==> config.mk <==
export PLATFORM = ihp-sg13g2
export DESIGN_NAME = collatz_sweep
export DESIGN_NICKNAME = d
export VERILOG_FILES = /design/src/rtl/collatz_pkg.sv /design/src/rtl/collatz_iter.sv /design/src/rtl/collatz_sweep.sv
export SDC_FILE = /design/constraint.sdc
export NUM_CORES = 1
export LEC_CHECK = 0
export ABC_AREA = 1
export BUFFER_PORTS_ARGS = -buffer_cell sg13g2_buf_4
export CORE_UTILIZATION = 32
export CTS_BUF_LIST = sg13g2_buf_4 sg13g2_buf_8 sg13g2_buf_16
export DETAILED_ROUTE_END_ITERATION = 10
export MAX_ROUTING_LAYER = Metal4
export PLACE_DENSITY = 0.5
export REMOVE_ABC_BUFFERS = 1
export SLEW_MARGIN = 20
export SYNTH_ARGS = -nofsm -noshare
export SYNTH_HDL_FRONTEND = slang
export SYNTH_SLANG_ARGS = --single-unit
==> constraint.sdc <==
create_clock -name clk -period 5.05 [get_ports clk]
set_clock_uncertainty 0.05 [all_clocks]
set_input_delay 0.505 -clock clk [delete_from_list [all_inputs] [get_ports clk]]
set_output_delay 0.505 -clock clk [all_outputs]
set_load 0.02 [all_outputs]
==> src/rtl/collatz_pkg.sv <==
// Shared types and helpers for the Collatz sweep controller and its iterator.
package collatz_pkg;

    localparam int STEP_W_DEF = 16;

    typedef enum logic [2:0] {
        IDLE = 3'd0,
        LOAD = 3'd1,
        RUN  = 3'd2,
        CMP  = 3'd3,
        FIN  = 3'd4
    } sweep_state_t;

    // One Collatz step at 34 bits so that callers can see whether 3n+1 overflowed.
    function automatic logic [33:0] collatz_next(input logic [31:0] n);
        logic [33:0] w;
        w = {2'b00, n};
        if (n[0]) begin
            return w + (w << 1) + 34'd1;
        end
        return w >> 1;
    endfunction

endpackage

==> src/rtl/collatz_iter.sv <==
// Single Collatz iterator: go loads a start value, otherwise one step per cycle.
// The 32-bit state wraps when 3n+1 does not fit; overflow policy lives in the controller.
module collatz_iter
    import collatz_pkg::*;
(
    input  logic        clk,
    input  logic        go,
    input  logic [31:0] n,
    output logic [31:0] dout,
    output logic        at_one
);

    logic [31:0] dout_q;
    logic [33:0] nxt;

    // Next value of the sequence, full width.
    always_comb nxt = collatz_next(dout_q);

    // Load on go, otherwise advance the sequence by one step.
    always_ff @(posedge clk) begin
        dout_q <= go ? n : 32'(nxt);
    end

    assign dout   = dout_q;
    assign at_one = (dout_q == 32'd1);

endmodule

==> src/rtl/collatz_sweep.sv <==
// Collatz sweep controller: runs one iterator over base .. base+count-1, tracking
// the longest trajectory (step count and start value) and a sticky step-cap flag.
// Optional feature macro: COLLATZ_OVERFLOW_DET_EN adds a sticky overflow output and
// aborts a value whose 3n+1 does not fit in 32 bits.
//
// Handshake: start is a one-cycle request honoured only while idle (busy=0 and
// done=0); base and count are captured on that same edge. done pulses for exactly
// one cycle when the sweep completes; results hold until the next accepted start.
module collatz_sweep
    import collatz_pkg::*;
#(
    parameter int          STEP_W    = STEP_W_DEF,
    parameter int unsigned MAX_STEPS = 16'hFFFF
) (
    input  logic              clk,
    input  logic              reset,
    input  logic              start,
    input  logic [31:0]       base,
    input  logic [15:0]       count,
    output logic              busy,
    output logic              done,
    output logic [31:0]       cur_n,
    output logic [STEP_W-1:0] max_steps,
    output logic [31:0]       max_n,
    output logic              timeout,
`ifdef COLLATZ_OVERFLOW_DET_EN
    output logic              overflow,
`endif
    output logic [2:0]        state_dbg
);

    localparam logic [STEP_W-1:0] STEP_CAP = STEP_W'(MAX_STEPS);

    sweep_state_t      state_q, state_d;
    logic [31:0]       cur_n_q, cur_n_d;
    logic [15:0]       rem_q, rem_d;
    logic [STEP_W-1:0] steps_q, steps_d;
    logic [STEP_W-1:0] max_steps_q, max_steps_d;
    logic [31:0]       max_n_q, max_n_d;
    logic              timeout_q, timeout_d;
    logic              excl_q, excl_d;   // current value is barred from the max
    logic              iter_go;
    logic [31:0]       iter_dout;
    logic              iter_at_one;
`ifdef COLLATZ_OVERFLOW_DET_EN
    logic              ovf_q, ovf_d;
    logic [33:0]       dout_next;

    // Full-width next value, used only to spot 3n+1 leaving 32 bits.
    always_comb dout_next = collatz_next(iter_dout);
`endif

    collatz_iter u_iter (
        .clk    (clk),
        .go     (iter_go),
        .n      (cur_n_q),
        .dout   (iter_dout),
        .at_one (iter_at_one)
    );

    // Next-state, datapath updates and iterator control.
    always_comb begin
        state_d     = state_q;
        cur_n_d     = cur_n_q;
        rem_d       = rem_q;
        steps_d     = steps_q;
        max_steps_d = max_steps_q;
        max_n_d     = max_n_q;
        timeout_d   = timeout_q;
        excl_d      = excl_q;
`ifdef COLLATZ_OVERFLOW_DET_EN
        ovf_d       = ovf_q;
`endif
        // Holding go during reset keeps the iterator in a defined load state.
        iter_go     = reset;

        case (state_q)
            IDLE: begin
                if (start) begin
                    cur_n_d     = base;
                    rem_d       = count;
                    max_steps_d = '0;
                    max_n_d     = '0;
                    timeout_d   = 1'b0;
`ifdef COLLATZ_OVERFLOW_DET_EN
                    ovf_d       = 1'b0;
`endif
                    state_d     = (count == 16'd0) ? FIN : LOAD;
                end
            end
            LOAD: begin
                iter_go = 1'b1;
                steps_d = '0;
                excl_d  = 1'b0;
                state_d = RUN;
            end
            RUN: begin
                if (iter_at_one) begin
                    state_d = CMP;
                end else if (iter_dout == 32'd0) begin
                    // Start value 0 never reaches 1; it stays at zero steps and cannot win.
                    state_d = CMP;
                end else if (steps_q == STEP_CAP) begin
                    timeout_d = 1'b1;
                    excl_d    = 1'b1;
                    state_d   = CMP;
`ifdef COLLATZ_OVERFLOW_DET_EN
                end else if (dout_next > 34'h0_FFFF_FFFF) begin
                    ovf_d   = 1'b1;
                    excl_d  = 1'b1;
                    state_d = CMP;
`endif
                end else begin
                    // The cap branch above stops the counter before it can wrap.
                    steps_d = steps_q + STEP_W'(1);
                end
            end
            CMP: begin
                if (!excl_q && (steps_q > max_steps_q)) begin
                    max_steps_d = steps_q;
                    max_n_d     = cur_n_q;
                end
                cur_n_d = cur_n_q + 32'd1;
                rem_d   = rem_q - 16'd1;
                state_d = (rem_q == 16'd1) ? FIN : LOAD;
            end
            FIN: begin
                state_d = IDLE;
            end
            default: begin
                state_d = IDLE;
            end
        endcase
    end

    // State and datapath registers with synchronous reset.
    always_ff @(posedge clk) begin
        if (reset) begin
            state_q     <= IDLE;
            cur_n_q     <= '0;
            rem_q       <= '0;
            steps_q     <= '0;
            max_steps_q <= '0;
            max_n_q     <= '0;
            timeout_q   <= 1'b0;
            excl_q      <= 1'b0;
`ifdef COLLATZ_OVERFLOW_DET_EN
            ovf_q       <= 1'b0;
`endif
        end else begin
            state_q     <= state_d;
            cur_n_q     <= cur_n_d;
            rem_q       <= rem_d;
            steps_q     <= steps_d;
            max_steps_q <= max_steps_d;
            max_n_q     <= max_n_d;
            timeout_q   <= timeout_d;
            excl_q      <= excl_d;
`ifdef COLLATZ_OVERFLOW_DET_EN
            ovf_q       <= ovf_d;
`endif
        end
    end

    assign busy      = (state_q == LOAD) || (state_q == RUN) || (state_q == CMP);
    assign done      = (state_q == FIN);
    assign cur_n     = cur_n_q;
    assign max_steps = max_steps_q;
    assign max_n     = max_n_q;
    assign timeout   = timeout_q;
    assign state_dbg = state_q;
`ifdef COLLATZ_OVERFLOW_DET_EN
    assign overflow  = ovf_q;
`endif

endmodule

==> results by group, run 1 <==
Drt
  • DR vias/cell: 5.74
  • DRT Metal2 WL: 23000 µm
  • Vias: slightly below 9k
  • First DRT Iteration DRCs: roughly 500
  • Drt wl/cell: about 27 µm
  • Metal4 Wirelength: approximately 740 µm
  • Metal3 Wirelength: about 18000 µm
  • WL final: around 42000 µm
  • DRC violations left: 0
  • ANT nets after route: 0
  • Drt first pass iters: 4

CTS
  • Htree depth: 5
  • Post-CTS Hold Buffers: 0
  • CTS buffer count: 49
  • Clk Latency, worst-skew pair: about 0.37 ns
  • Clk pin slew, worst setup/hold paths: about 0.03 ns
  • CTS tree: built
  • Root buffer cell: buf_8
  • CTS Sinks: between 100 and 150
  • Resized Gates After CTS: 0
  • CTS max path bufs: 3
  • Setup Fix Bufs, Post-CTS: 0

Synth
  • Register area share after synthesis: between 40% and 50%
  • Post-Synthesis Cells: approximately 1.2k
  • Netlist cell types: 31
  • Syn_area_per_cell: 13.6 µm²
  • Share of the synthesized area in the top cell type: between 40 and 50%
  • Synthesized cell area: 0.0164 mm²
  • Synthesized flop and latch total: 149
  • Ys Warns: 1
  • Post-synth top area cell: dfrbpq_1
  • Top post-synthesis cells by area: dfrbpq_1, a21oi_1, o21ai_1, nor2_1, inv_1

Die
  • Die area: just under 0.07 mm²
  • N_taps: 0
  • Die extent in y: 262 µm
  • Core box area: about 0.05 mm²
  • Die Wd: approximately 260 µm
  • # rows: 59
  • I/O pin count: between 100 and 150
  • Initial core utilization: 32.6%

Global routing
  • Largest net degree at the start of global routing: 17
  • GRT Util Overall: 11.1%
  • GR Overflow Total: 0
  • Vias in the first global route: around 9k
  • First-pass GRT wire length: about 64000 µm
  • Initial antenna violation count: 0

Placed design
  • HPWL Detailed: between 30000 and 40000 µm
  • I/O Buffers: around 140
  • Placer Congestion: between 0.6 and 0.7

STA
  • Pins over their fanout limit: 1
  • Final setup viols: 0
  • Fin crit share: around 58%
  • Final Hold Vio Count: 0
  • FMAX: between 300 and 400 MHz
  • Min Tclk post-route: approximately 2.9 ns
  • Worst-Margin Slew: between 0.5 and 0.6 ns
  • RSZ-0062 raised after global routing: no
  • Setup tns final: 0 ns
  • Slew headroom: about three quarters
  • Slew Viols, Final: 0

Job
  • Max-Cap Viols: 0

Setup path
  • Critical path peak fanout: 6
  • Critical path arrival: between 3 and 4 ns
  • Worst Setup End Kind: flop
  • Startpoint types: flop
  • Crit Path Category: reg -> reg
  • Crit-path most repeated cell: nor3_2
  • R2r setup slk: 2.12 ns
  • CP max stage delay: 0.30 ns
  • Slowest CP cell: nand4_1
  • CP Data Required Time: 5.25 ns
  • CP cell instances: nand3_1, nor3_2, nand4_1, nor3_2, nand4_1, nor3_2, nand4_1, nor3_2, nand4_1, nor3_2, nand3_1, nand2_1, nand3_1, a21oi_2
  • Reg2reg path depth: 14

Finish
  • Inserted Diodes: 0
  • Fin nets: ~1.6k
  • Share of cells above drive strength 1: roughly an eighth
  • Area growth syn-to-layout: 27.6%
  • Layout filler cell count: between 3k and 4k

Pwr
  • P_leak: approximately 1900 nW
  • Power Density: between 200 and 250 mW/mm²
  • Power Total: ~5.0 mW
  • Worst vdd ir: between 0.002 and 0.003 V

Hold path
  • Hold WC Path Type: reg -> reg
  • WHS Path Cells: 2

Run status
  • Outcome: finished with violations
  • Failing checks: max-fanout violations
[final cells by class]
class                      instances  area (µm²)  share of cell area [%]
inverter                         174         956                    4.56
sequential                       149        7300                    34.8
tie                              149        1080                    5.15
clock inverter                    11        59.9                   0.285
clock buffer                      49        1500                    7.17
timing repair buffer             213        2530                    12.1
multi-input combinational        799        7550                    36.0
[layer usage]
metal,part of all wire (%),GRT usage (%),vias up
Metal1,-,-,4723
Metal2,55,20.0,4002
Metal3,43,12.8,133
Metal4,1.8,0,0
Metal5,0,-,-
[worst max-delay path: cells and delay by family (launching register included)]
family           cells  cell delay (ns)
AO/OA/AOI/OAI        1             0.07
flip-flops           1             0.24
AND/OR/NAND/NOR     13             2.43
[placed cells by master (no fill, tap or decap)]
master,instances
inv_1,182
dfrbpq_1,149
tiehi,149
buf_4,136
nor2_1,133
a21oi_1,124
nand2_1,119
o21ai_1,113
buf_1,77
a22oi_1,57
nand3_1,56
a221oi_1,44
buf_8,33
nor3_1,30
xnor2_1,25
xor2_1,23
buf_16,16
nor4_1,14
nand2b_1,14
nand4_1,13
a21o_1,8
and2_1,6
nor3_2,5
nand3b_1,4
nor2b_1,3
and3_1,2
inv_2,2
nor2_2,2
mux2_1,1
a21oi_2,1
or2_1,1
nand2_2,1
inv_4,1
[Yosys cell counts, drive strengths merged]
| library cell | count |
|---|---|
| xor2 | 23 |
| a22oi | 57 |
| nor3 | 35 |
| nor4 | 14 |
| and2 | 6 |
| o21ai | 113 |
| nor2 | 135 |
| inv | 174 |
| or2 | 1 |
| a221oi | 44 |
| xnor2 | 25 |
| and3 | 2 |
| dfrbpq | 149 |
| nand4 | 13 |
| a21oi | 125 |
| buf | 84 |
| mux2 | 1 |
| a21o | 8 |
| nand3 | 56 |
| nand3b | 4 |
| nand2 | 120 |
| nor2b | 3 |
| nand2b | 14 |
| tiehi | 1 |
[power breakdown]
group	total (mW)	switching (mW)	internal, mW
Sequential	2.19	0.231	1.96
Clock	1.38	0.430	0.945
Combinational	1.44	0.899	0.542
[final timing paths]
| kind | startpoint | endpoint |
|---|---|---|
| setup / recovery | cur_n[1]$_SDFFE_PP0P_ | cur_n[27]$_SDFFE_PP0P_ |
| hold / removal | timeout$_SDFFE_PP0P_ | timeout$_SDFFE_PP0P_ |
| setup reg to reg | cur_n[1]$_SDFFE_PP0P_ | cur_n[27]$_SDFFE_PP0P_ |
| hold reg to reg | timeout$_SDFFE_PP0P_ | timeout$_SDFFE_PP0P_ |
[registers in the layout, summed over array words and instances (netlist names)]
name	cells
state_dbg	3
excl_q	1
max_steps	16
cur_n	32
u_iter.dout	32
timeout	1
max_n	32
steps_q	16
rem_q	16
[logic make-up after synthesis]
kind of cell    after synthesis  synth area share, %
simple gates                403                 20.1
compound gates              347                 21.4
buf+inv                     258                 9.65
flops                       149                 44.4
xor+xnor                     48                 4.24
mux                           1                0.110
other cells                   1               0.0441
[stage by stage]
stage	hold WS (ns)	cells	utilization (%)	instance area, µm²	setup slack (ns)
after floorplan	0.221	1271	-	16900	0.931
after global placement	0.244	1484	38.5	19400	2.26
after detailed placement	0.248	1484	38.5	19400	2.14
after CTS	0.239	1544	41.6	21000	2.13
after global routing	0.236	1544	41.6	21000	1.67
final	0.250	1544	41.6	21000	2.12
(Power assumes the default switching activity.)
==> inputs of run 2 (changes only) <==
- clock period: 5.05 -> 2.9 ns (I/O delays scaled with it)
==> results by group, run 2 (synthesis results as in run 1) <==
STA
  • Final setup viols: 0 (unchanged)
  • Final Hold Vio Count: 0 (unchanged)
  • Setup ws final: 0.305 ns (was 2.12 ns)
  • Worst-Margin Slew: 0.487 ns (was 0.597 ns)
  • Slew headroom: 80.6% (was 76.2%)
  • FMAX: 385 MHz (was 342 MHz)
  • Pins over their fanout limit: 1 (unchanged)
  • Fin crit share: 89.5% (was 58.0%)
  • Slew Viols, Final: 0 (unchanged)
  • Setup tns final: 0 ns (unchanged)
  • Hold slack: 0.0558 ns (was 0.250 ns)
  • Min Tclk post-route: 2.59 ns (was 2.93 ns)
  • RSZ-0062 raised after global routing: no (unchanged)

Pwr
  • Comb power frac: 28.9% (was 28.8%)
  • Worst vdd ir: 0.00735 V (was 0.00279 V)
  • Sequential fraction of design power: 43.6% (was 43.8%)
  • P_sw: 2.74 mW (was 1.56 mW)
  • Internal power: 6.02 mW (was 3.45 mW)
  • Power Density: 415 mW/mm² (was 239 mW/mm²)
  • Switching share of power: 31.3% (was 31.1%)
  • Clk pwr share: 27.5% (about the same)
  • P_leak: 1920 nW (was 1930 nW)

Finish
  • Commonest non-fill, non-tap cell in the layout: inv_1 (unchanged)
  • Share of cells above drive strength 1: 13.5% (was 12.8%)
  • Inserted Diodes: 0 (unchanged)
  • Area growth syn-to-layout: 28.3% (was 27.6%)
  • Most frequent cells in the layout: inv_1, tiehi, dfrbpq_1 (was inv_1, dfrbpq_1, tiehi)
  • Fin nets: 1595 (was 1586)

Placed design
  • Placer Congestion: 0.612 (was 0.620)
  • HPWL Detailed: 33200 µm (was 33500 µm)
  • I/O Buffers: 136 (unchanged)
  • Dpl ws: 0.134 ns (was 2.14 ns)

Drt
  • DR vias/cell: 5.73 (was 5.74)
  • DRT Metal2 WL: 22500 µm (was 23000 µm)
  • Drt wl/cell: 27.0 µm (was 27.1 µm)
  • WL final: 41900 µm (was 41800 µm)
  • DRC violations left: 0 (unchanged)
  • First DRT Iteration DRCs: 423 (was 489)
  • ANT nets after route: 0 (unchanged)
  • Vias: 8900 (was 8858)
  • Metal4 Wirelength: 788 µm (was 735 µm)
  • Metal3 Wirelength: 18600 µm (was 18000 µm)
  • Drt first pass iters: 4 (unchanged)

Setup path
  • Worst Setup End Kind: flop (unchanged)
  • Reg2reg path depth: 16 (was 14)
  • Critical path peak fanout: 6 (unchanged)
  • CP Data Required Time: 3.10 ns (was 5.25 ns)
  • Worst r2r src: cur_n[2]$_SDFFE_PP0P_ (was cur_n[1]$_SDFFE_PP0P_)
  • Critical path arrival: 2.79 ns (was 3.12 ns)
  • CP max stage delay: 0.23 ns (was 0.30 ns)
  • R2r setup slk: 0.31 ns (was 2.12 ns)
  • Startpoint types: flop (unchanged)
  • Reg2reg end: cur_n[30]$_SDFFE_PP0P_ (was cur_n[27]$_SDFFE_PP0P_)
  • CP cell instances: nand3_1, nor3_2, nand4_1, nor3_2, nand3_1, nor3_1, nand4_1, nor3_2, nand4_1, nor3_1, nand3_1, buf_4, nor3_1, nand2b_1, nor2_1, nor2_1 (was nand3_1, nor3_2, nand4_1, nor3_2, nand4_1, nor3_2, nand4_1, nor3_2, nand4_1, nor3_2, nand3_1, nand2_1, nand3_1, a21oi_2)
  • Crit Path Category: reg -> reg (unchanged)
  • Slowest CP cell: dfrbpq_1 (was nand4_1)

Hold path
  • Hold_sp: count[0] (was timeout$_SDFFE_PP0P_)
  • WHS Path Cells: 3 (was 2)
  • Hold EP: rem_q[0]$_SDFFE_PP0P_ (was timeout$_SDFFE_PP0P_)
  • Hold WC Path Type: in -> reg (was reg -> reg)

Global routing
  • Metal4 Track Usage GR: 0% (unchanged)
  • Initial antenna violation count: 0 (unchanged)
  • First-pass GRT wire length: 64200 µm (was 63700 µm)
  • Metal2 Usage GRT: 19.9% (was 20.0%)
  • GRT Util Overall: 11.2% (was 11.1%)
  • Vias in the first global route: 9298 (was 9072)
  • Metal3 GRT Util: 13.1% (was 12.8%)
  • Gr busiest metal: Metal2 (unchanged)
  • Largest net degree at the start of global routing: 17 (unchanged)
  • GR Overflow Total: 0 (unchanged)

Die
  • # rows: 59 (unchanged)
  • Initial core utilization: 32.6% (unchanged)
  • N_taps: 0 (unchanged)
  • Die area: 0.0685 mm² (unchanged)
  • Die extent in y: 262 µm (unchanged)
  • Die Wd: 262 µm (unchanged)
  • Core box area: 0.0504 mm² (unchanged)
  • I/O pin count: 137 (unchanged)

CTS
  • CTS buffer count: 49 (unchanged)
  • CTS tree: built (unchanged)
  • Clk pin slew, worst setup/hold paths: 0.03 ns (about the same)
  • CTS max path bufs: 3 (unchanged)
  • Root buffer cell: buf_8 (unchanged)
  • Clk Latency, worst-skew pair: 0.37 ns (about the same)
  • CTS Sinks: 149 (unchanged)
  • Htree depth: 5 (unchanged)

Run status
  • Failing checks: max-fanout violations (unchanged)
  • Outcome: finished with violations (unchanged)

Job
  • Max-Cap Viols: 0 (unchanged)
-- run 2: layout make-up --
| cell class | instances | area [µm²] |
|---|---|---|
| fill | 3243 | 29300 |
| multi-input combinational | 799 | 7580 |
| sequential | 149 | 7300 |
| timing repair buffer | 222 | 2620 |
| clock buffer | 49 | 1500 |
| tie | 149 | 1080 |
| inverter | 174 | 960 |
| clock inverter | 11 | 59.9 |
-- run 2: timing repair --
item	in CTS	in global routing
endpoints found under the hold margin	0	0
gates resized for setup	0	11
setup buffers	0	9
hold buffers	0	0
endpoints found under the setup margin	0	21
-- run 2: worst max-delay path by stage --
stage / startpoint / to / slack [ns] / cells after the start
final: cur_n[2]$_SDFFE_PP0P_ / cur_n[30]$_SDFFE_PP0P_ / 0.31 / 16
after global routing: cur_n[2]$_SDFFE_PP0P_ / cur_n[30]$_SDFFE_PP0P_ / 0.007 / 16
after CTS: steps_q[0]$_SDFFE_PP0P_ / steps_q[11]$_SDFFE_PP0P_ / 0.11 / 33
after detailed placement: steps_q[0]$_SDFFE_PP0P_ / steps_q[11]$_SDFFE_PP0P_ / 0.13 / 33
after global placement: cur_n[2]$_SDFFE_PP0P_ / cur_n[27]$_SDFFE_PP0P_ / 0.28 / 14
after floorplan: state_dbg[1]$_SDFFE_PP0P_ / max_n[19]$_SDFFE_PP0P_ / -1.22 / 8
-- run 2: through the flow --
step                std cells  area [µm²]  total power [mW]  utilization (%)
floorplan                1271       16900              5.40                -
global placement         1485       19400              6.35             38.5
detailed placement       1485       19400              6.35             38.5
CTS                      1545       21000              8.78             41.6
global route             1553       21100              9.27             41.9
finish                   1553       21100              8.76             41.9
-- run 2: metal layers --
metal,vias to the layer above,share of wire [%]
Metal1,4728,-
Metal4,0,1.9
Metal5,-,0
Metal3,125,44
Metal2,4047,54
-- run 2: critical path: cells and delay by family (launching register included) --
family,cells,cell delay (ns)
and+or+nand+nor,15,2.07
DFF,1,0.23
buffers and inverters,1,0.11
-- run 2: power groups by stage --
stage               Sequential [mW]  Combinational [mW]  Clock [mW]
finish                         3.82                2.53        2.41
CTS                            3.82                2.52        2.43
global route                   3.88                2.85        2.54
floorplan                      3.81                1.59           0
global placement               3.84                2.50           0
detailed placement             3.85                2.50           0
==> inputs of run 3 (changes only) <==
- CORE_ASPECT_RATIO: not set -> 0.75
==> results by group, run 3 (synthesis results as in run 1) <==
Drt
  • DR vias/cell: 5.74 (was 5.73)
  • Metal4 Wirelength: 519 µm (was 788 µm)
  • WL final: 41400 µm (was 41900 µm)
  • Metal3 Wirelength: 21600 µm (was 18600 µm)
  • DRC violations left: 0 (unchanged)
  • Drt first pass iters: 4 (unchanged)
  • First DRT Iteration DRCs: 425 (was 423)
  • Drt wl/cell: 26.7 µm (was 27.0 µm)
  • Vias: 8904 (was 8900)
  • DRT Metal2 WL: 19300 µm (was 22500 µm)
  • ANT nets after route: 0 (unchanged)

Run status
  • Outcome: finished with violations (unchanged)
  • Failing checks: max-fanout violations (unchanged)

Pwr
  • Clk pwr share: 27.4% (was 27.5%)
  • Switching share of power: 31.2% (was 31.3%)
  • Internal power: 6.02 mW (about the same)
  • Sequential fraction of design power: 43.7% (was 43.6%)
  • Power Density: 415 mW/mm² (about the same)
  • P_sw: 2.73 mW (was 2.74 mW)
  • Power Total: 8.75 mW (was 8.76 mW)
  • Worst vdd ir: 0.00808 V (was 0.00735 V)
  • Comb power frac: 28.9% (about the same)
  • P_leak: 1920 nW (about the same)

Setup path
  • Startpoint types: flop (unchanged)
  • Buf/Inv on CP: 14 (was 1)
  • CP Data Required Time: 3.10 ns (about the same)
  • Critical path arrival: 2.84 ns (was 2.79 ns)
  • Crit Path Category: reg -> reg (unchanged)
  • CP max stage delay: 0.22 ns (was 0.23 ns)
  • Cell family with most CP delay: simple AND/OR/NAND/NOR gates (unchanged)
  • Worst Setup End Kind: flop (unchanged)
  • Critical path peak fanout: 7 (was 6)
  • Slowest CP cell: dfrbpq_1 (unchanged)

Die
  • Die extent in y: 231 µm (was 262 µm)
  • Die area: 0.0687 mm² (was 0.0685 mm²)
  • Initial core utilization: 32.7% (was 32.6%)
  • N_taps: 0 (unchanged)
  • Die Wd: 297 µm (was 262 µm)
  • Core box area: 0.0503 mm² (was 0.0504 mm²)
  • # rows: 51 (was 59)
  • I/O pin count: 137 (unchanged)

STA
  • Slew Viols, Final: 0 (unchanged)
  • Slew headroom: 83.7% (was 80.6%)
  • Min Tclk post-route: 2.64 ns (was 2.59 ns)
  • Final Hold Vio Count: 0 (unchanged)
  • Final setup viols: 0 (unchanged)
  • Pins over their fanout limit: 1 (unchanged)
  • Hold slack: 0.0258 ns (was 0.0558 ns)
  • Worst-Margin Slew: 0.410 ns (was 0.487 ns)
  • FMAX: 379 MHz (was 385 MHz)
  • Fin crit share: 91.0% (was 89.5%)

Global routing
  • Initial antenna violation count: 0 (unchanged)
  • Largest net degree at the start of global routing: 17 (unchanged)
  • Vias in the first global route: 9422 (was 9298)
  • First-pass GRT wire length: 63900 µm (was 64200 µm)
  • GRT Util Overall: 11.0% (was 11.2%)
  • GR Overflow Total: 0 (unchanged)

CTS
  • Root buffer cell: buf_8 (unchanged)
  • Htree depth: 5 (unchanged)
  • Clk pin slew, worst setup/hold paths: 0.02 ns (was 0.03 ns)
  • CTS max path bufs: 3 (unchanged)
  • Post-CTS Hold Buffers: 0 (unchanged)
  • CTS Sinks: 149 (unchanged)
  • CTS tree: built (unchanged)
  • Clk Latency, worst-skew pair: 0.38 ns (was 0.37 ns)
  • CTS buffer count: 49 (unchanged)

Job
  • Max-Cap Viols: 0 (unchanged)

Placed design
  • HPWL Detailed: 33000 µm (was 33200 µm)
  • Placer Congestion: 0.673 (was 0.612)
  • I/O Buffers: 136 (unchanged)
  • Placed insts: 1486 (was 1485)

Hold path
  • Hold WC Path Type: in -> reg (unchanged)

Finish
  • Post-Layout Cell Count: 1552 (was 1553)
  • Fin nets: 1594 (was 1595)
  • Inserted Diodes: 0 (unchanged)
  • Most frequent cells in the layout: inv_1, tiehi, dfrbpq_1 (unchanged)
  • Commonest non-fill, non-tap cell in the layout: inv_1 (unchanged)
  • Area growth syn-to-layout: 28.2% (was 28.3%)
  • Share of cells above drive strength 1: 13.6% (was 13.5%)
-- run 3: cell count changes in the layout (fill, tap and decap cells not counted) --
cell      delta
buf_4        -2
buf_1        -1
dfrbpq_2     +1
buf_2        +2
dfrbpq_1     -1
-- run 3: layout make-up --
class                           count  area (µm²)
Tie cell                          149        1080
Timing Repair Buffer              221        2610
Fill cell                        3220       29200
Inverter                          174         960
Clock inverter                     11        59.9
Sequential cell                   149        7300
Clock buffer                       49        1500
Multi-Input combinational cell    799        7580
-- run 3: metrics by stage --
step | setup WS, ns | setup TNS (ns) | util [%] | instance area (µm²)
6_report | 0.262 | 0 | 41.9 | 21100
5_1_grt | -0.0135 | -0.0411 | 41.9 | 21100
2_1_floorplan | -1.22 | -61.62 | - | 16900
3_5_place_dp | 0.148 | 0 | 38.6 | 19400
4_1_cts | 0.0989 | 0 | 41.7 | 21000
3_3_place_gp | 0.229 | 0 | 38.6 | 19400
-- run 3: path summary, 6_finish.rpt --
check                            endpoint  cells past startpoint  slack (ns)                    start
setup / recovery  steps_q[2]$_SDFFE_PP0P_                     32        0.26  steps_q[2]$_SDFFE_PP0P_
hold / removal     rem_q[10]$_SDFFE_PP0P_                      2        0.03                    reset
setup reg to reg  steps_q[2]$_SDFFE_PP0P_                     32        0.26  steps_q[2]$_SDFFE_PP0P_
hold reg to reg      timeout$_SDFFE_PP0P_                      2        0.25     timeout$_SDFFE_PP0P_
-- run 3: layer usage --
layer / vias up / global-route usage, % / share of wire [%]
Metal1: 4733 / - / -
Metal2: 4055 / 16.7 / 47
Metal5: - / - / 0
Metal3: 116 / 15.1 / 52
Metal4: 0 / 0 / 1.3
-- run 3: timing repair --
item,4_1_cts,5_1_grt
setup buffers,0,6
gates resized for setup,0,12
hold endpoints to repair,0,0
setup endpoints to repair,0,21
-- run 3: power groups by stage --
stage	Sequential, mW	Combinational [mW]	Clock, mW
5_1_grt	3.88	2.86	2.54
3_5_place_dp	3.84	2.51	0
6_report	3.82	2.53	2.40
4_1_cts	3.82	2.53	2.43
2_1_floorplan	3.81	1.59	0
3_3_place_gp	3.84	2.52	0
